File: src/rtl/reg_addr_pkg.sv
// rtl/reg_addr_pkg.sv - shared constants and helpers for the register-address pipeline
package reg_addr_pkg;

  localparam int ADDR_W_DEFAULT = 5;
  localparam int REG_X0         = 0;

  // Forwarding select width: enough to encode "none" plus stages 1..depth
  function automatic int sel_width(input int depth);
    return $clog2(depth + 1);
  endfunction

endpackage

File: src/rtl/reg_addr_stage.sv
// rtl/reg_addr_stage.sv - one tracked stage holding {rd, valid, load}
module reg_addr_stage #(
  parameter int ADDR_W = 5
) (
  input  logic              reg_clk,
  input  logic              reg_rst_n,
  input  logic              shift,
  input  logic              flush,
  input  logic [ADDR_W-1:0] next_rd,
  input  logic              next_valid,
  input  logic              next_load,
  output logic [ADDR_W-1:0] rd,
  output logic              valid,
  output logic              load
);

  // Flush only kills the valid bit; address and load flag are left as they are
  always_ff @(posedge reg_clk or negedge reg_rst_n) begin
    if (!reg_rst_n) begin
      rd    <= '0;
      valid <= 1'b0;
      load  <= 1'b0;
    end else if (flush) begin
      valid <= 1'b0;
    end else if (shift) begin
      rd    <= next_rd;
      valid <= next_valid;
      load  <= next_load;
    end
  end

endmodule

File: src/rtl/reg_addr_pipeline.sv
// rtl/reg_addr_pipeline.sv - address latches, stage tracking, forwarding select and load-use detect
module reg_addr_pipeline
  import reg_addr_pkg::*;
#(
  parameter int ADDR_W       = ADDR_W_DEFAULT,
  parameter int NUM_RD_PORTS = 2,
  parameter int DEPTH        = 3,
  parameter int SEL_W        = sel_width(DEPTH)
) (
  input  logic                           reg_clk,
  input  logic                           reg_rst_n,
  input  logic [NUM_RD_PORTS*ADDR_W-1:0] rs_in,
  input  logic [NUM_RD_PORTS-1:0]        rs_wr_en,
  input  logic [ADDR_W-1:0]              rd_in,
  input  logic                           rd_wr_en,
  input  logic                           rd_we_in,
  input  logic                           is_load_in,
  input  logic                           advance,
  input  logic                           stall,
  input  logic                           flush,
  output logic [NUM_RD_PORTS*ADDR_W-1:0] rs_out,
  output logic [ADDR_W-1:0]              rd_out,
  output logic [DEPTH*ADDR_W-1:0]        stage_rd_out,
  output logic [DEPTH-1:0]               stage_valid,
  output logic [NUM_RD_PORTS*SEL_W-1:0]  fwd_sel,
  output logic                           load_use_hazard
);

  localparam logic [ADDR_W-1:0] X0 = ADDR_W'(REG_X0);

  logic [NUM_RD_PORTS*ADDR_W-1:0] rs_q;
  logic [ADDR_W-1:0]              rd_q;
  logic                           shift;

  logic [ADDR_W-1:0] st_rd      [DEPTH];
  logic [ADDR_W-1:0] st_next_rd [DEPTH];
  logic [DEPTH-1:0]  st_valid;
  logic [DEPTH-1:0]  st_load;
  logic [DEPTH-1:0]  st_next_valid;
  logic [DEPTH-1:0]  st_next_load;

  assign shift = advance & ~stall & ~flush;

  // Address latches capture on their enable and hold otherwise
  always_ff @(posedge reg_clk or negedge reg_rst_n) begin
    if (!reg_rst_n) begin
      rs_q <= '0;
      rd_q <= '0;
    end else begin
      for (int p = 0; p < NUM_RD_PORTS; p++) begin
        if (rs_wr_en[p]) rs_q[p*ADDR_W +: ADDR_W] <= rs_in[p*ADDR_W +: ADDR_W];
      end
      if (rd_wr_en) rd_q <= rd_in;
    end
  end

  // Zero-latency bypass: an enabled port shows its live input
  always_comb begin
    rs_out = rs_q;
    for (int p = 0; p < NUM_RD_PORTS; p++) begin
      if (rs_wr_en[p]) rs_out[p*ADDR_W +: ADDR_W] = rs_in[p*ADDR_W +: ADDR_W];
    end
    rd_out = rd_wr_en ? rd_in : rd_q;
  end

  genvar g;
  generate
    for (g = 0; g < DEPTH; g++) begin : g_stage
      if (g == 0) begin : g_head
        // Writes to x0 never produce a forwardable result
        assign st_next_rd[g]    = rd_out;
        assign st_next_valid[g] = rd_we_in & (rd_out != X0);
        assign st_next_load[g]  = is_load_in;
      end else begin : g_tail
        assign st_next_rd[g]    = st_rd[g-1];
        assign st_next_valid[g] = st_valid[g-1];
        assign st_next_load[g]  = st_load[g-1];
      end

      reg_addr_stage #(.ADDR_W(ADDR_W)) u_stage (
        .reg_clk    (reg_clk),
        .reg_rst_n  (reg_rst_n),
        .shift      (shift),
        .flush      (flush),
        .next_rd    (st_next_rd[g]),
        .next_valid (st_next_valid[g]),
        .next_load  (st_next_load[g]),
        .rd         (st_rd[g]),
        .valid      (st_valid[g]),
        .load       (st_load[g])
      );

      assign stage_rd_out[g*ADDR_W +: ADDR_W] = st_rd[g];
    end
  endgenerate

  assign stage_valid = st_valid;

  // Youngest matching stage wins: scan oldest to youngest so the last hit is the smallest k
  always_comb begin
    logic [ADDR_W-1:0] rs_p;
    fwd_sel         = '0;
    load_use_hazard = 1'b0;
    rs_p            = '0;
    for (int p = 0; p < NUM_RD_PORTS; p++) begin
      rs_p = rs_out[p*ADDR_W +: ADDR_W];
      if (rs_p != X0) begin
        for (int k = DEPTH - 1; k >= 0; k--) begin
          if (st_valid[k] && (st_rd[k] == rs_p)) fwd_sel[p*SEL_W +: SEL_W] = SEL_W'(k + 1);
        end
        if (st_valid[0] && st_load[0] && (st_rd[0] == rs_p)) load_use_hazard = 1'b1;
      end
    end
  end

endmodule

File: config.mk
export PLATFORM = asap7
export DESIGN_NAME = reg_addr_pipeline
export DESIGN_NICKNAME = d
export VERILOG_FILES = /design/src/rtl/reg_addr_pkg.sv /design/src/rtl/reg_addr_stage.sv /design/src/rtl/reg_addr_pipeline.sv
export SDC_FILE = /design/constraint.sdc
export NUM_CORES = 1
export LEC_CHECK = 0
export ABC_AREA = 1
export BUFFER_PORTS_ARGS = -buffer_cell BUFx4_ASAP7_75t_R
export CORE_MARGIN = 3
export CORE_UTILIZATION = 53
export CORNER = WC
export DETAILED_ROUTE_END_ITERATION = 8
export GPL_TIMING_DRIVEN = 0
export PLACE_DENSITY = 0.8
export RECOVER_POWER = 25
export SYNTH_ARGS = -nofsm -noshare
export SYNTH_HDL_FRONTEND = slang
export SYNTH_HIERARCHICAL = 1
export SYNTH_MINIMUM_KEEP_SIZE = 0
export SYNTH_SLANG_ARGS = --single-unit
File: constraint.sdc
# times in ps, capacitances in fF
create_clock -name reg_clk -period 364 [get_ports reg_clk]
set_input_delay 54.6 -clock reg_clk [delete_from_list [all_inputs] [get_ports reg_clk]]
set_output_delay 54.6 -clock reg_clk [all_outputs]
set_load 5 [all_outputs]
==> results of run 1 <==
==> metrics by stage <==
stage | cells | setup WS, ps | utilization | hold slack, ps
2_1_floorplan | 422 | -36.4 | - | 26.4
3_3_place_gp | 549 | -63.8 | 0.673 | 88.9
3_5_place_dp | 549 | -66.9 | 0.673 | 89.5
4_1_cts | 567 | -139 | 0.698 | 14.3
5_1_grt | 582 | -159 | 0.716 | 12.2
6_report | 582 | -136 | 0.716 | 16.7
==> state kept, by name, summed over array words and instances, names as in the netlist <==
register,cells
g_stage.u_stage/rd,15
rd_q,5
g_stage.u_stage/load,1
g_stage.u_stage/valid,3
rs_q,10
==> worst paths after layout <==
| path | from | endpoint | cells after the start |
|---|---|---|---|
| max | rs_q[7] | fwd_sel[3] | 10 |
| min | is_load_in | g_stage[0].u_stage/load | 3 |
| max reg2reg | rd_q[0] | g_stage[0].u_stage/valid | 6 |
| min reg2reg | g_stage[0].u_stage/load | g_stage[0].u_stage/load | 3 |
| max in group asynchronous | reg_rst_n | rs_q[5] | 2 |
| min in group asynchronous | reg_rst_n | rd_q[4] | 2 |
==> layer usage <==
| metal | vias to the layer above | wire, um |
|---|---|---|
| M1 | 1408 | - |
| M5 | 0 | 54 |
| M6 | 0 | 0 |
| M7 | - | 0 |
| M3 | 190 | 579 |
| M4 | 40 | 134 |
| M2 | 1897 | 357 |
==> final cells by class <==
type	instances	area (sq um)
Buffer	13	2.61
Fill cell	475	25.0
Clock buffer	6	0.437
Tap cell	68	1.98
Clock inverter	1	0.0875
Timing Repair Buffer	85	9.01
Inverter	82	5.21
Multi-Input combinational cell	259	29.5
Sequential cell	34	12.9
Tie cell	34	1.49
==> timing repair <==
action,in CTS,in global routing
hold endpoints to repair,34,0
hold buffers,1,0
pin swaps,26,18
resized for setup,41,24
endpoints found under the setup margin,16,23
setup buffers,10,15
==> power by group through the flow <==
| stage | Combinational, mW | Clock, mW | Sequential [mW] |
|---|---|---|---|
| 2_1_floorplan | 0.152 | 0 | 0.0936 |
| 3_3_place_gp | 0.198 | 0 | 0.0939 |
| 3_5_place_dp | 0.199 | 0 | 0.0940 |
| 4_1_cts | 0.208 | 0.0447 | 0.0919 |
| 5_1_grt | 0.225 | 0.0477 | 0.0927 |
| 6_report | 0.213 | 0.0443 | 0.0920 |
==> tightest hold or removal path: stages <==
cell                 delay (ps)
BUFx4_ASAP7_75t_R            34
NAND3x1_ASAP7_75t_R          27
NAND2x2_ASAP7_75t_R          12
==> results.txt, run 1 <==
----------------------------------------------------
[Worst setup path]
  Capturing element type of the critical path ... primary output
  Type of the setup path with the least slack ... reg -> out
  Worst reg-to-reg setup slack ... between 60 and 70 ps
  Required time of the worst setup path ... roughly 310 ps
  Startpoint kind of the worst setup timing path ... flop
  List of cells traversed by the critical path ... BUFx2 -> INVx1 -> NOR2x1 -> OAI21x1 -> NAND2x1 -> NAND2x1 -> NOR3x1 -> NOR2x1 -> NOR2x2 -> BUFx6f
  Delay contributed by the slowest stage of the critical path ... 115 ps
  Kind of cell with the highest combined delay on the critical path ... simple AND/OR/NAND/NOR gates
  Number of buffer and inverter stages on the critical path ... 3
  Arrival time worst endpoint ... 445 ps
  Standard cell with the maximum stage delay on the critical path ... DFFASRHQNx1_ASAP7_75t_R
  CP Max Fanout ... 3

[Global routing]
  Vias in the first global route ... 3422
  Wire length of the first global-routing pass ... 1.78 mm
  Global routing usage summed across all routing layers ... 0.0566
  M4 track utilization from global routing ... 0.0226
  Pin count of the biggest net entering global routing ... 35
  M2 demand-to-capacity share in global routing ... 0.114
  Global route total overflow ... 0
  Grt peak-use layer ... M3
  Global routing M3 resource utilization ... 0.118

[Place]
  Placement Cell Area ... slightly below 60 sq um
  Placer Congestion ... 0.567
  Detailed placement HPWL ... 932 um
  Number of buffers added on ports ... 59

[Timing]
  F_max ... 2000 MHz
  Transition time of the tightest slew-check pin ... ~240 ps
  RSZ-0062 raised after global routing ... yes
  Shortest clock period the worst path allows after layout ... about 500 ps
  Max-slew violations ... 0
  Clock skew ... 8.19 ps
  Fin worst setup slack ... -136 ps
  Rel. slew slack ... 0.256
  Portion of the clock cycle consumed by the worst path in the final layout ... 1.37
  Setup TNS ... -740 ps
  Endpoints failing setup ... 13
  Fin. Hold Viols ... 0

[Pwr]
  Share of total power in combinational logic ... 0.610
  Clock network fraction of design power ... 0.127
  Static leakage ... around 750 nW
  Switching part of the total power ... 0.492
  Overall power of the completed layout ... around 0.35 mW
  Peak supply drop ... about 2.3 mV
  Share of total power in sequential cells ... 0.263
  Cell-internal power ... 0.177 mW
  Power Density ... approximately 5500 nW/um^2
  Switching component of the power ... around 0.17 mW

[Run status]
  Result of the run ... finished, violations left
  Violated checks ... negative setup slack

[Clock network]
  Number of buffers created by CTS ... 5
  TritonCTS clock tree ... done
  Total number of H-tree levels ... 2
  Deepest clock path buffer count ... 2
  Latest clock arrival within the worst-skew pair ... approximately 78 ps
  Clk pin slew, worst setup/hold paths ... approximately 54 ps
  Clk Tree Root Cell ... BUFx2_ASAP7_75t_R
  Clock tree sinks ... 34

[Synthesis]
  Total standard cell area after synthesis ... 49.7 sq um
  Yosys warning total ... 35
  Per-instance average area after synthesis ... between 0.1 and 0.15 sq um
  Synthesized instance count ... ~390

[Die]
  Die outline area ... between 200 and 250 sq um
  Die width ... ~16 um
  I/O pin total ... 63
  Die H ... between 15 and 20 um
  Core footprint ... between 80 and 90 sq um
  Cell Rows ... 34
  Starting density of the core ... 0.563

[Drt]
  DRT Pass-1 Iters ... 4
  Post-route DRC ... 0
  Average vias per placed instance ... 6.07
  Post-route antenna net violation count ... 0
  DRT iter0 DRCs ... 62
  Routed length per placed instance ... roughly 1.9 um
  Via total after detailed routing ... roughly 3500
  Total wire length ... between 1 and 1.5 mm

[Final layout]
  Fraction of final layout cells with drive strength greater than 1 ... 0.368
  Most frequent cells in the layout ... NOR2x1_ASAP7_75t_R, AOI21x1_ASAP7_75t_R, NAND2x1_ASAP7_75t_R
  Layout overhead on the synthesized area ... 27.3%
  Area of all placed cells without fillers ... 63.2 sq um
  N_diodes ... 0
  Most common cell after layout, fill and taps aside ... NOR2x1_ASAP7_75t_R
  Number of nets at the end of the flow ... between 500 and 600

[Run]
  Max-capacitance violation count ... 0

[Worst hold path]
  Worst min path class ... in -> reg

----------------------------------------------------
Power figures use the tool's default switching activity.
==> run 2: changes to the inputs <==
--- a/config.mk
+++ b/config.mk
@@ -8,14 +8,12 @@
 export ABC_AREA = 1
 export BUFFER_PORTS_ARGS = -buffer_cell BUFx4_ASAP7_75t_R
 export CORE_MARGIN = 3
-export CORE_UTILIZATION = 53
+export CORE_UTILIZATION = 51
 export CORNER = WC
 export DETAILED_ROUTE_END_ITERATION = 8
 export GPL_TIMING_DRIVEN = 0
-export PLACE_DENSITY = 0.8
+export PLACE_DENSITY = 0.78
 export RECOVER_POWER = 25
 export SYNTH_ARGS = -nofsm -noshare
 export SYNTH_HDL_FRONTEND = slang
-export SYNTH_HIERARCHICAL = 1
-export SYNTH_MINIMUM_KEEP_SIZE = 0
 export SYNTH_SLANG_ARGS = --single-unit
==> results.txt, run 2 <==
----------------------------------------------------
[Die]
  Die H ... 15.2 um
  Die width ... 15.2 um
  I/O pin total ... between 60 and 70
  Starting density of the core ... 0.527
  Core footprint ... ~81 sq um
  Cell Rows ... 33
  Die outline area ... 230 sq um

[Final layout]
  Number of nets at the end of the flow ... about 510
  Non-filler cells, final ... ~560
  Fill count ... ~450
  Post-Route Utilization ... 0.711
  Largest registers ... g_stage.u_stage.rd (15), rs_q (10), rd_q (5)
  Fraction of final layout cells with drive strength greater than 1 ... 0.371
  Most frequent cells in the layout ... NOR2x1_ASAP7_75t_R, NAND2x1_ASAP7_75t_R, AOI21x1_ASAP7_75t_R
  Area of all placed cells without fillers ... about 58 sq um
  Flip-flop count of the largest register, all copies and words added ... 15
  Layout overhead on the synthesized area ... 35.1%
  N_diodes ... 0
  Most common cell after layout, fill and taps aside ... NOR2x1_ASAP7_75t_R
  Largest Register ... g_stage.u_stage.rd

[Synthesis]
  Largest family of logic cells by synthesized area ... simple AND/OR/NAND/NOR gates
  Per-instance average area after synthesis ... between 0.1 and 0.15 sq um
  Synthesized-area fraction occupied by ao, oa, aoi and oai cells ... 0.225
  Total standard cell area after synthesis ... between 40 and 50 sq um
  Largest area contributor in the synthesized netlist ... DFFASRHQNx1_ASAP7_75t_R
  Register bit count reported by yosys ... 34
  Library cells used by synthesis ... 24
  Sequential-to-total area share from yosys stat ... 0.301
  Yosys warning total ... 1
  Synth async-reset ratio ... 1.00
  Simple-gate portion of the synthesized area ... 0.364
  Portion of synthesized cell area occupied by the leading cell type ... 0.301
  Synthesized instance count ... 350
  Most used flip-flop cell after synthesis ... DFFASRHQNx1_ASAP7_75t_R
  Fraction of the mapped netlist area in adder cells ... 0
  Top post-synthesis cells by count ... NOR2x1_ASAP7_75t_R, INVx1_ASAP7_75t_R, NAND2x1_ASAP7_75t_R, AOI21x1_ASAP7_75t_R, DFFASRHQNx1_ASAP7_75t_R
  Synthesized-area fraction occupied by xor and xnor cells ... 0
  Largest cells by area after synthesis ... DFFASRHQNx1_ASAP7_75t_R, NOR2x1_ASAP7_75t_R, AOI21x1_ASAP7_75t_R
  Most common cell in the synthesized netlist ... NOR2x1_ASAP7_75t_R

[Run status]
  Result of the run ... finished, violations left
  Violated checks ... negative setup slack

[Timing]
  Max-slew violations ... 0
  Rel. slew slack ... 0.270
  Transition time of the tightest slew-check pin ... around 230 ps
  Clock skew ... between 8 and 9 ps
  RSZ-0062 raised after global routing ... yes
  Fin worst setup slack ... -137 ps
  Endpoints failing setup ... 12
  Fin. Hold Viols ... 0
  Portion of the clock cycle consumed by the worst path in the final layout ... 1.38
  Smallest hold slack ... a little over 8 ps
  F_max ... 1990 MHz
  Shortest clock period the worst path allows after layout ... about 500 ps

[Place]
  Number of buffers added on ports ... 59
  Number of cells after detailed placement ... about 510
  Placer Congestion ... 0.560
  Placement Cell Area ... 52.5 sq um
  Detailed placement HPWL ... approximately 860 um
  Placement-stage worst setup slack ... -72.1 ps

[Run]
  Max-capacitance violation count ... 0

[Pwr]
  Power Density ... between 5000 and 6000 nW/um^2
  Clock network fraction of design power ... 0.178
  Peak supply drop ... about 2.5 mV
  Share of total power in sequential cells ... 0.278
  Switching component of the power ... approximately 0.15 mW
  Share of total power in combinational logic ... 0.545
  Cell-internal power ... about 0.18 mW
  Switching part of the total power ... 0.448
  Static leakage ... around 660 nW

[Drt]
  Via total after detailed routing ... around 3300
  Average vias per placed instance ... ~5.9
  DRT iter0 DRCs ... between 50 and 60
  Post-route DRC ... 0
  Post-route antenna net violation count ... 0
  DRT Pass-1 Iters ... 4
  Total wire length ... ~1.1 mm
  Routed length per placed instance ... 1.90 um

[Worst setup path]
  Arrival time worst endpoint ... 447 ps
  Capturing element type of the critical path ... primary output
  CP Max Fanout ... 3
  Required time of the worst setup path ... around 310 ps
  Startpoint kind of the worst setup timing path ... flop
  Type of the setup path with the least slack ... reg -> out

[Global routing]
  Global routing usage summed across all routing layers ... 0.0570
  Pin count of the biggest net entering global routing ... 35
  Global route total overflow ... 0
  Vias in the first global route ... between 3000 and 4000
  Wire length of the first global-routing pass ... 1.66 mm

[Clock network]
  Clk pin slew, worst setup/hold paths ... 55 ps
  Clk Tree Root Cell ... BUFx2_ASAP7_75t_R
  TritonCTS clock tree ... done
  Number of buffers created by CTS ... 5
  Deepest clock path buffer count ... 2
  Latest clock arrival within the worst-skew pair ... 80 ps
  Total number of H-tree levels ... 2
  Clock tree sinks ... 34

[Worst hold path]
  Worst min path class ... in -> reg

----------------------------------------------------
==> run 2: per-layer routing <==
| layer | GRT usage | wire length (um) | vias up |
|---|---|---|---|
| M6 | 0 | 0 | 0 |
| M4 | 0.0393 | 163 | 34 |
| M5 | 0.0134 | 37 | 0 |
| M3 | 0.119 | 525 | 174 |
| M2 | 0.105 | 326 | 1728 |
| M1 | - | - | 1324 |
| M7 | 0 | 0 | - |
==> run 2: cell type report <==
class / count / area, sq um / area share
Clock buffer: 7 / 0.744 / 0.0129
Inverter: 63 / 3.34 / 0.0577
Tie cell: 34 / 1.49 / 0.0257
Buffer: 12 / 1.62 / 0.0280
Multi-Input combinational cell: 239 / 25.5 / 0.440
Tap cell: 66 / 1.92 / 0.0333
Clock inverter: 1 / 0.0875 / 0.00151
Timing Repair Buffer: 100 / 10.3 / 0.178
Sequential cell: 34 / 12.9 / 0.223
==> run 2: logic make-up (layout without fill, tap and decap cells) <==
group           Yosys count  count (layout)
simple gates            151             151
flops                    34              34
buf+inv                  76             183
compound gates           88              88
other cells               1              34
==> run 2: through the flow <==
step                      power (mW)  TNS [ps]
after floorplan                0.210      -140
after global placement         0.252      -282
after CTS                      0.328      -743
after global routing           0.346     -1031
final                          0.333      -802
after detailed placement       0.253      -297
==> run 2: repair_timing <==
| item | CTS | global route |
|---|---|---|
| endpoints found under the hold margin | 34 | 0 |
| setup buffers | 29 | 11 |
| setup endpoints to repair | 25 | 21 |
| gates resized for setup | 46 | 9 |
| pin swaps | 23 | 9 |
| hold buffers | 1 | 0 |
==> run 2: worst paths after layout <==
| path | from | cells past startpoint | slack, ps | endpoint |
|---|---|---|---|---|
| setup / recovery | rs_q[5] | 10 | -137 | fwd_sel[3] |
| hold / removal | rd_wr_en | 2 | 8 | rd_q[4] |
| setup reg to reg | rs_q[7] | 7 | 48 | rs_q[7] |
| hold reg to reg | rd_q[4] | 1 | 82 | rd_q[4] |
| max in group asynchronous | reg_rst_n | 2 | 273 | rs_q[1] |
| min in group asynchronous | reg_rst_n | 2 | 33 | rs_q[2] |
==> run 2: critical path: stages (launching register included) <==
cell and delay [ps]:
DFFASRHQNx1_ASAP7_75t_R 110, NOR2x1_ASAP7_75t_R 36, INVx2_ASAP7_75t_R 28, AOI21x1_ASAP7_75t_R 21
NOR2x1_ASAP7_75t_R 22, NOR2x1_ASAP7_75t_R 23, NAND3x1_ASAP7_75t_R 30, INVx1_ASAP7_75t_R 21
NOR2x1_ASAP7_75t_R 25, NOR2x2_ASAP7_75t_R 20, BUFx6f_ASAP7_75t_R 32
==> run 2: power by group through the flow <==
stage / clock [mW] / combinational, mW / sequential, mW
6_report: 0.0591 / 0.181 / 0.0924
5_1_grt: 0.0620 / 0.190 / 0.0935
2_1_floorplan: 0 / 0.114 / 0.0969
3_5_place_dp: 0 / 0.153 / 0.0997
4_1_cts: 0.0591 / 0.175 / 0.0936
3_3_place_gp: 0 / 0.152 / 0.0995
==> run 3: changes to the inputs <==
--- a/config.mk
+++ b/config.mk
@@ -8,11 +8,12 @@
 export ABC_AREA = 1
 export BUFFER_PORTS_ARGS = -buffer_cell BUFx4_ASAP7_75t_R
 export CORE_MARGIN = 3
-export CORE_UTILIZATION = 51
+export CORE_UTILIZATION = 52
 export CORNER = WC
+export CTS_BUF_LIST = BUFx2_ASAP7_75t_R
 export DETAILED_ROUTE_END_ITERATION = 8
 export GPL_TIMING_DRIVEN = 0
-export PLACE_DENSITY = 0.78
+export PLACE_DENSITY = 0.8
 export RECOVER_POWER = 25
 export SYNTH_ARGS = -nofsm -noshare
 export SYNTH_HDL_FRONTEND = slang
==> results.txt, run 3 (synthesis results as in run 2) <==
----------------------------------------------------
[Timing]
  Max-slew violations ... 0
  Transition time of the tightest slew-check pin ... between 200 and 250 ps
  Fin. Hold Viols ... 0
  RSZ-0062 raised after global routing ... yes
  Rel. slew slack ... 0.235
  Portion of the clock cycle consumed by the worst path in the final layout ... 1.38
  Smallest hold slack ... approximately 11 ps
  Clock skew ... between 7 and 8 ps
  F_max ... about 2000 MHz
  Shortest clock period the worst path allows after layout ... around 500 ps
  Fin worst setup slack ... -139 ps
  Endpoints failing setup ... 11

[Pwr]
  Share of total power in sequential cells ... 0.297
  Switching component of the power ... between 0.1 and 0.15 mW
  Overall power of the completed layout ... between 0.3 and 0.4 mW
  Peak supply drop ... 2.00 mV
  Static leakage ... 632 nW
  Cell-internal power ... 0.165 mW
  Switching part of the total power ... 0.471
  Power Density ... between 5000 and 6000 nW/um^2
  Clock network fraction of design power ... 0.141
  Share of total power in combinational logic ... 0.562

[Place]
  Number of cells after detailed placement ... 506
  Number of buffers added on ports ... between 50 and 60
  Placement Cell Area ... roughly 52 sq um
  Detailed placement HPWL ... 874 um
  Placer Congestion ... ~0.56

[Final layout]
  Layout overhead on the synthesized area ... 32.0%
  Fill count ... 431
  Flip-flop count of the largest register, all copies and words added ... 15
  Fraction of final layout cells with drive strength greater than 1 ... 0.360
  Non-filler cells, final ... 545
  Largest registers ... g_stage.u_stage.rd (15), rs_q (10), rd_q (5)
  Number of nets at the end of the flow ... 505
  N_diodes ... 0
  Area of all placed cells without fillers ... roughly 57 sq um
  Largest Register ... g_stage.u_stage.rd
  Most frequent cells in the layout ... NOR2x1_ASAP7_75t_R, NAND2x1_ASAP7_75t_R, AOI21x1_ASAP7_75t_R
  Most common cell after layout, fill and taps aside ... NOR2x1_ASAP7_75t_R

[Worst setup path]
  Worst reg-to-reg setup slack ... between 100 and 150 ps
  Required time of the worst setup path ... 309 ps
  Arrival time worst endpoint ... 449 ps
  CP Max Fanout ... 3
  Capturing element type of the critical path ... primary output
  Startpoint kind of the worst setup timing path ... flop
  Type of the setup path with the least slack ... reg -> out

[Global routing]
  Global route total overflow ... 0
  Wire length of the first global-routing pass ... ~1.6 mm
  Pin count of the biggest net entering global routing ... 35
  Global routing usage summed across all routing layers ... 0.0557
  Vias in the first global route ... roughly 3200

[Clock network]
  Deepest clock path buffer count ... 2
  Total number of H-tree levels ... 2
  Clk pin slew, worst setup/hold paths ... around 53 ps
  Clk Tree Root Cell ... BUFx2_ASAP7_75t_R
  Clock tree sinks ... 34
  Number of buffers created by CTS ... 5
  TritonCTS clock tree ... done
  Latest clock arrival within the worst-skew pair ... approximately 79 ps

[Drt]
  Wl on M2 ... ~320 um
  Top routing layer in use ... M5
  Via total after detailed routing ... 3284
  DRT iter0 DRCs ... 35
  DRT Pass-1 Iters ... 4
  Routed wire length on M4 ... ~170 um
  Post-route antenna net violation count ... 0
  Post-route DRC ... 0
  Total wire length ... 1.06 mm
  Routed length per placed instance ... roughly 1.9 um
  Average vias per placed instance ... roughly 6.0
  M3 layer wire length in the routed design ... approximately 530 um

[Die]
  Die H ... around 15 um
  Die width ... 15.1 um
  Starting density of the core ... 0.550
  Core footprint ... slightly below 80 sq um
  Cell Rows ... 32
  I/O pin total ... 63
  Die outline area ... roughly 230 sq um

[Run status]
  Result of the run ... finished, violations left
  Violated checks ... negative setup slack

[Run]
  Max-capacitance violation count ... 0

[Worst hold path]
  Worst min path class ... in -> reg

----------------------------------------------------
## run 3: cell count changes in the layout (fill, tap and decap cells not counted), sizes merged
cell	delta
BUF	-10
INV	+1
## run 3: metal layers
layer | track usage | vias up
M1 | - | 1306
M6 | 0 | 0
M5 | 0.0137 | 0
M4 | 0.0407 | 37
M3 | 0.117 | 187
M2 | 0.0991 | 1754
M7 | 0 | -
## run 3: final cells by class
class / count / area [sq um] / area share
repair buffers: 91 / 9.30 / 0.165
multi-input cells: 239 / 25.5 / 0.451
flip-flops and latches: 34 / 12.9 / 0.228
well taps: 64 / 1.87 / 0.0330
tie cells: 34 / 1.49 / 0.0263
clock inverters: 2 / 0.117 / 0.00206
clock buffers: 6 / 0.437 / 0.00774
inverters: 63 / 3.34 / 0.0591
plain buffers: 12 / 1.62 / 0.0286
## run 3: final timing paths
| check | from | to | cells after the start |
|---|---|---|---|
| setup reg to reg | g_stage[1].u_stage.rd[3] | g_stage[2].u_stage.rd[3] | 4 |
| hold / removal | is_load_in | g_stage[0].u_stage.load | 2 |
| setup / recovery | rs_q[0] | fwd_sel[1] | 10 |
| min in group asynchronous | reg_rst_n | rs_q[2] | 2 |
| max in group asynchronous | reg_rst_n | rs_q[6] | 2 |
| hold reg to reg | rd_q[4] | rd_q[4] | 1 |
## run 3: per-stage QoR
| step | util | setup TNS [ps] | setup WS, ps |
|---|---|---|---|
| after floorplan | - | -140 | -30.4 |
| after global placement | 0.673 | -280 | -67.1 |
| after detailed placement | 0.673 | -296 | -70.3 |
| after CTS | 0.713 | -716 | -138 |
| after global routing | 0.725 | -981 | -158 |
| final | 0.725 | -787 | -139 |
## run 3: timing repair
item                       CTS  global route
setup endpoints to repair   23            21
hold endpoints to repair    34             0
resized for setup           43            11
setup buffers               20            11
pin swaps                   25            11
hold buffers                 1             0
## run 3: power by group through the flow
| stage | Clock [mW] | Sequential, mW | Combinational, mW |
|---|---|---|---|
| 2_1_floorplan | 0 | 0.0969 | 0.114 |
| 3_5_place_dp | 0 | 0.0998 | 0.153 |
| 5_1_grt | 0.0467 | 0.0938 | 0.185 |
| 4_1_cts | 0.0442 | 0.0937 | 0.171 |
| 6_report | 0.0442 | 0.0930 | 0.176 |
| 3_3_place_gp | 0 | 0.0997 | 0.152 |
## run 3: worst max-delay path, stage by stage (launching register included)
cell and delay [ps]:
DFFASRHQNx1_ASAP7_75t_R 119, BUFx2_ASAP7_75t_R 44, INVx1_ASAP7_75t_R 15, NOR2x1_ASAP7_75t_R 17, OAI21x1_ASAP7_75t_R 22, NAND2x1_ASAP7_75t_R 17, NAND2x1_ASAP7_75t_R 24, NOR3x1_ASAP7_75t_R 30
NOR2x1_ASAP7_75t_R 31, NOR2x2_ASAP7_75t_R 19, BUFx6f_ASAP7_75t_R 31
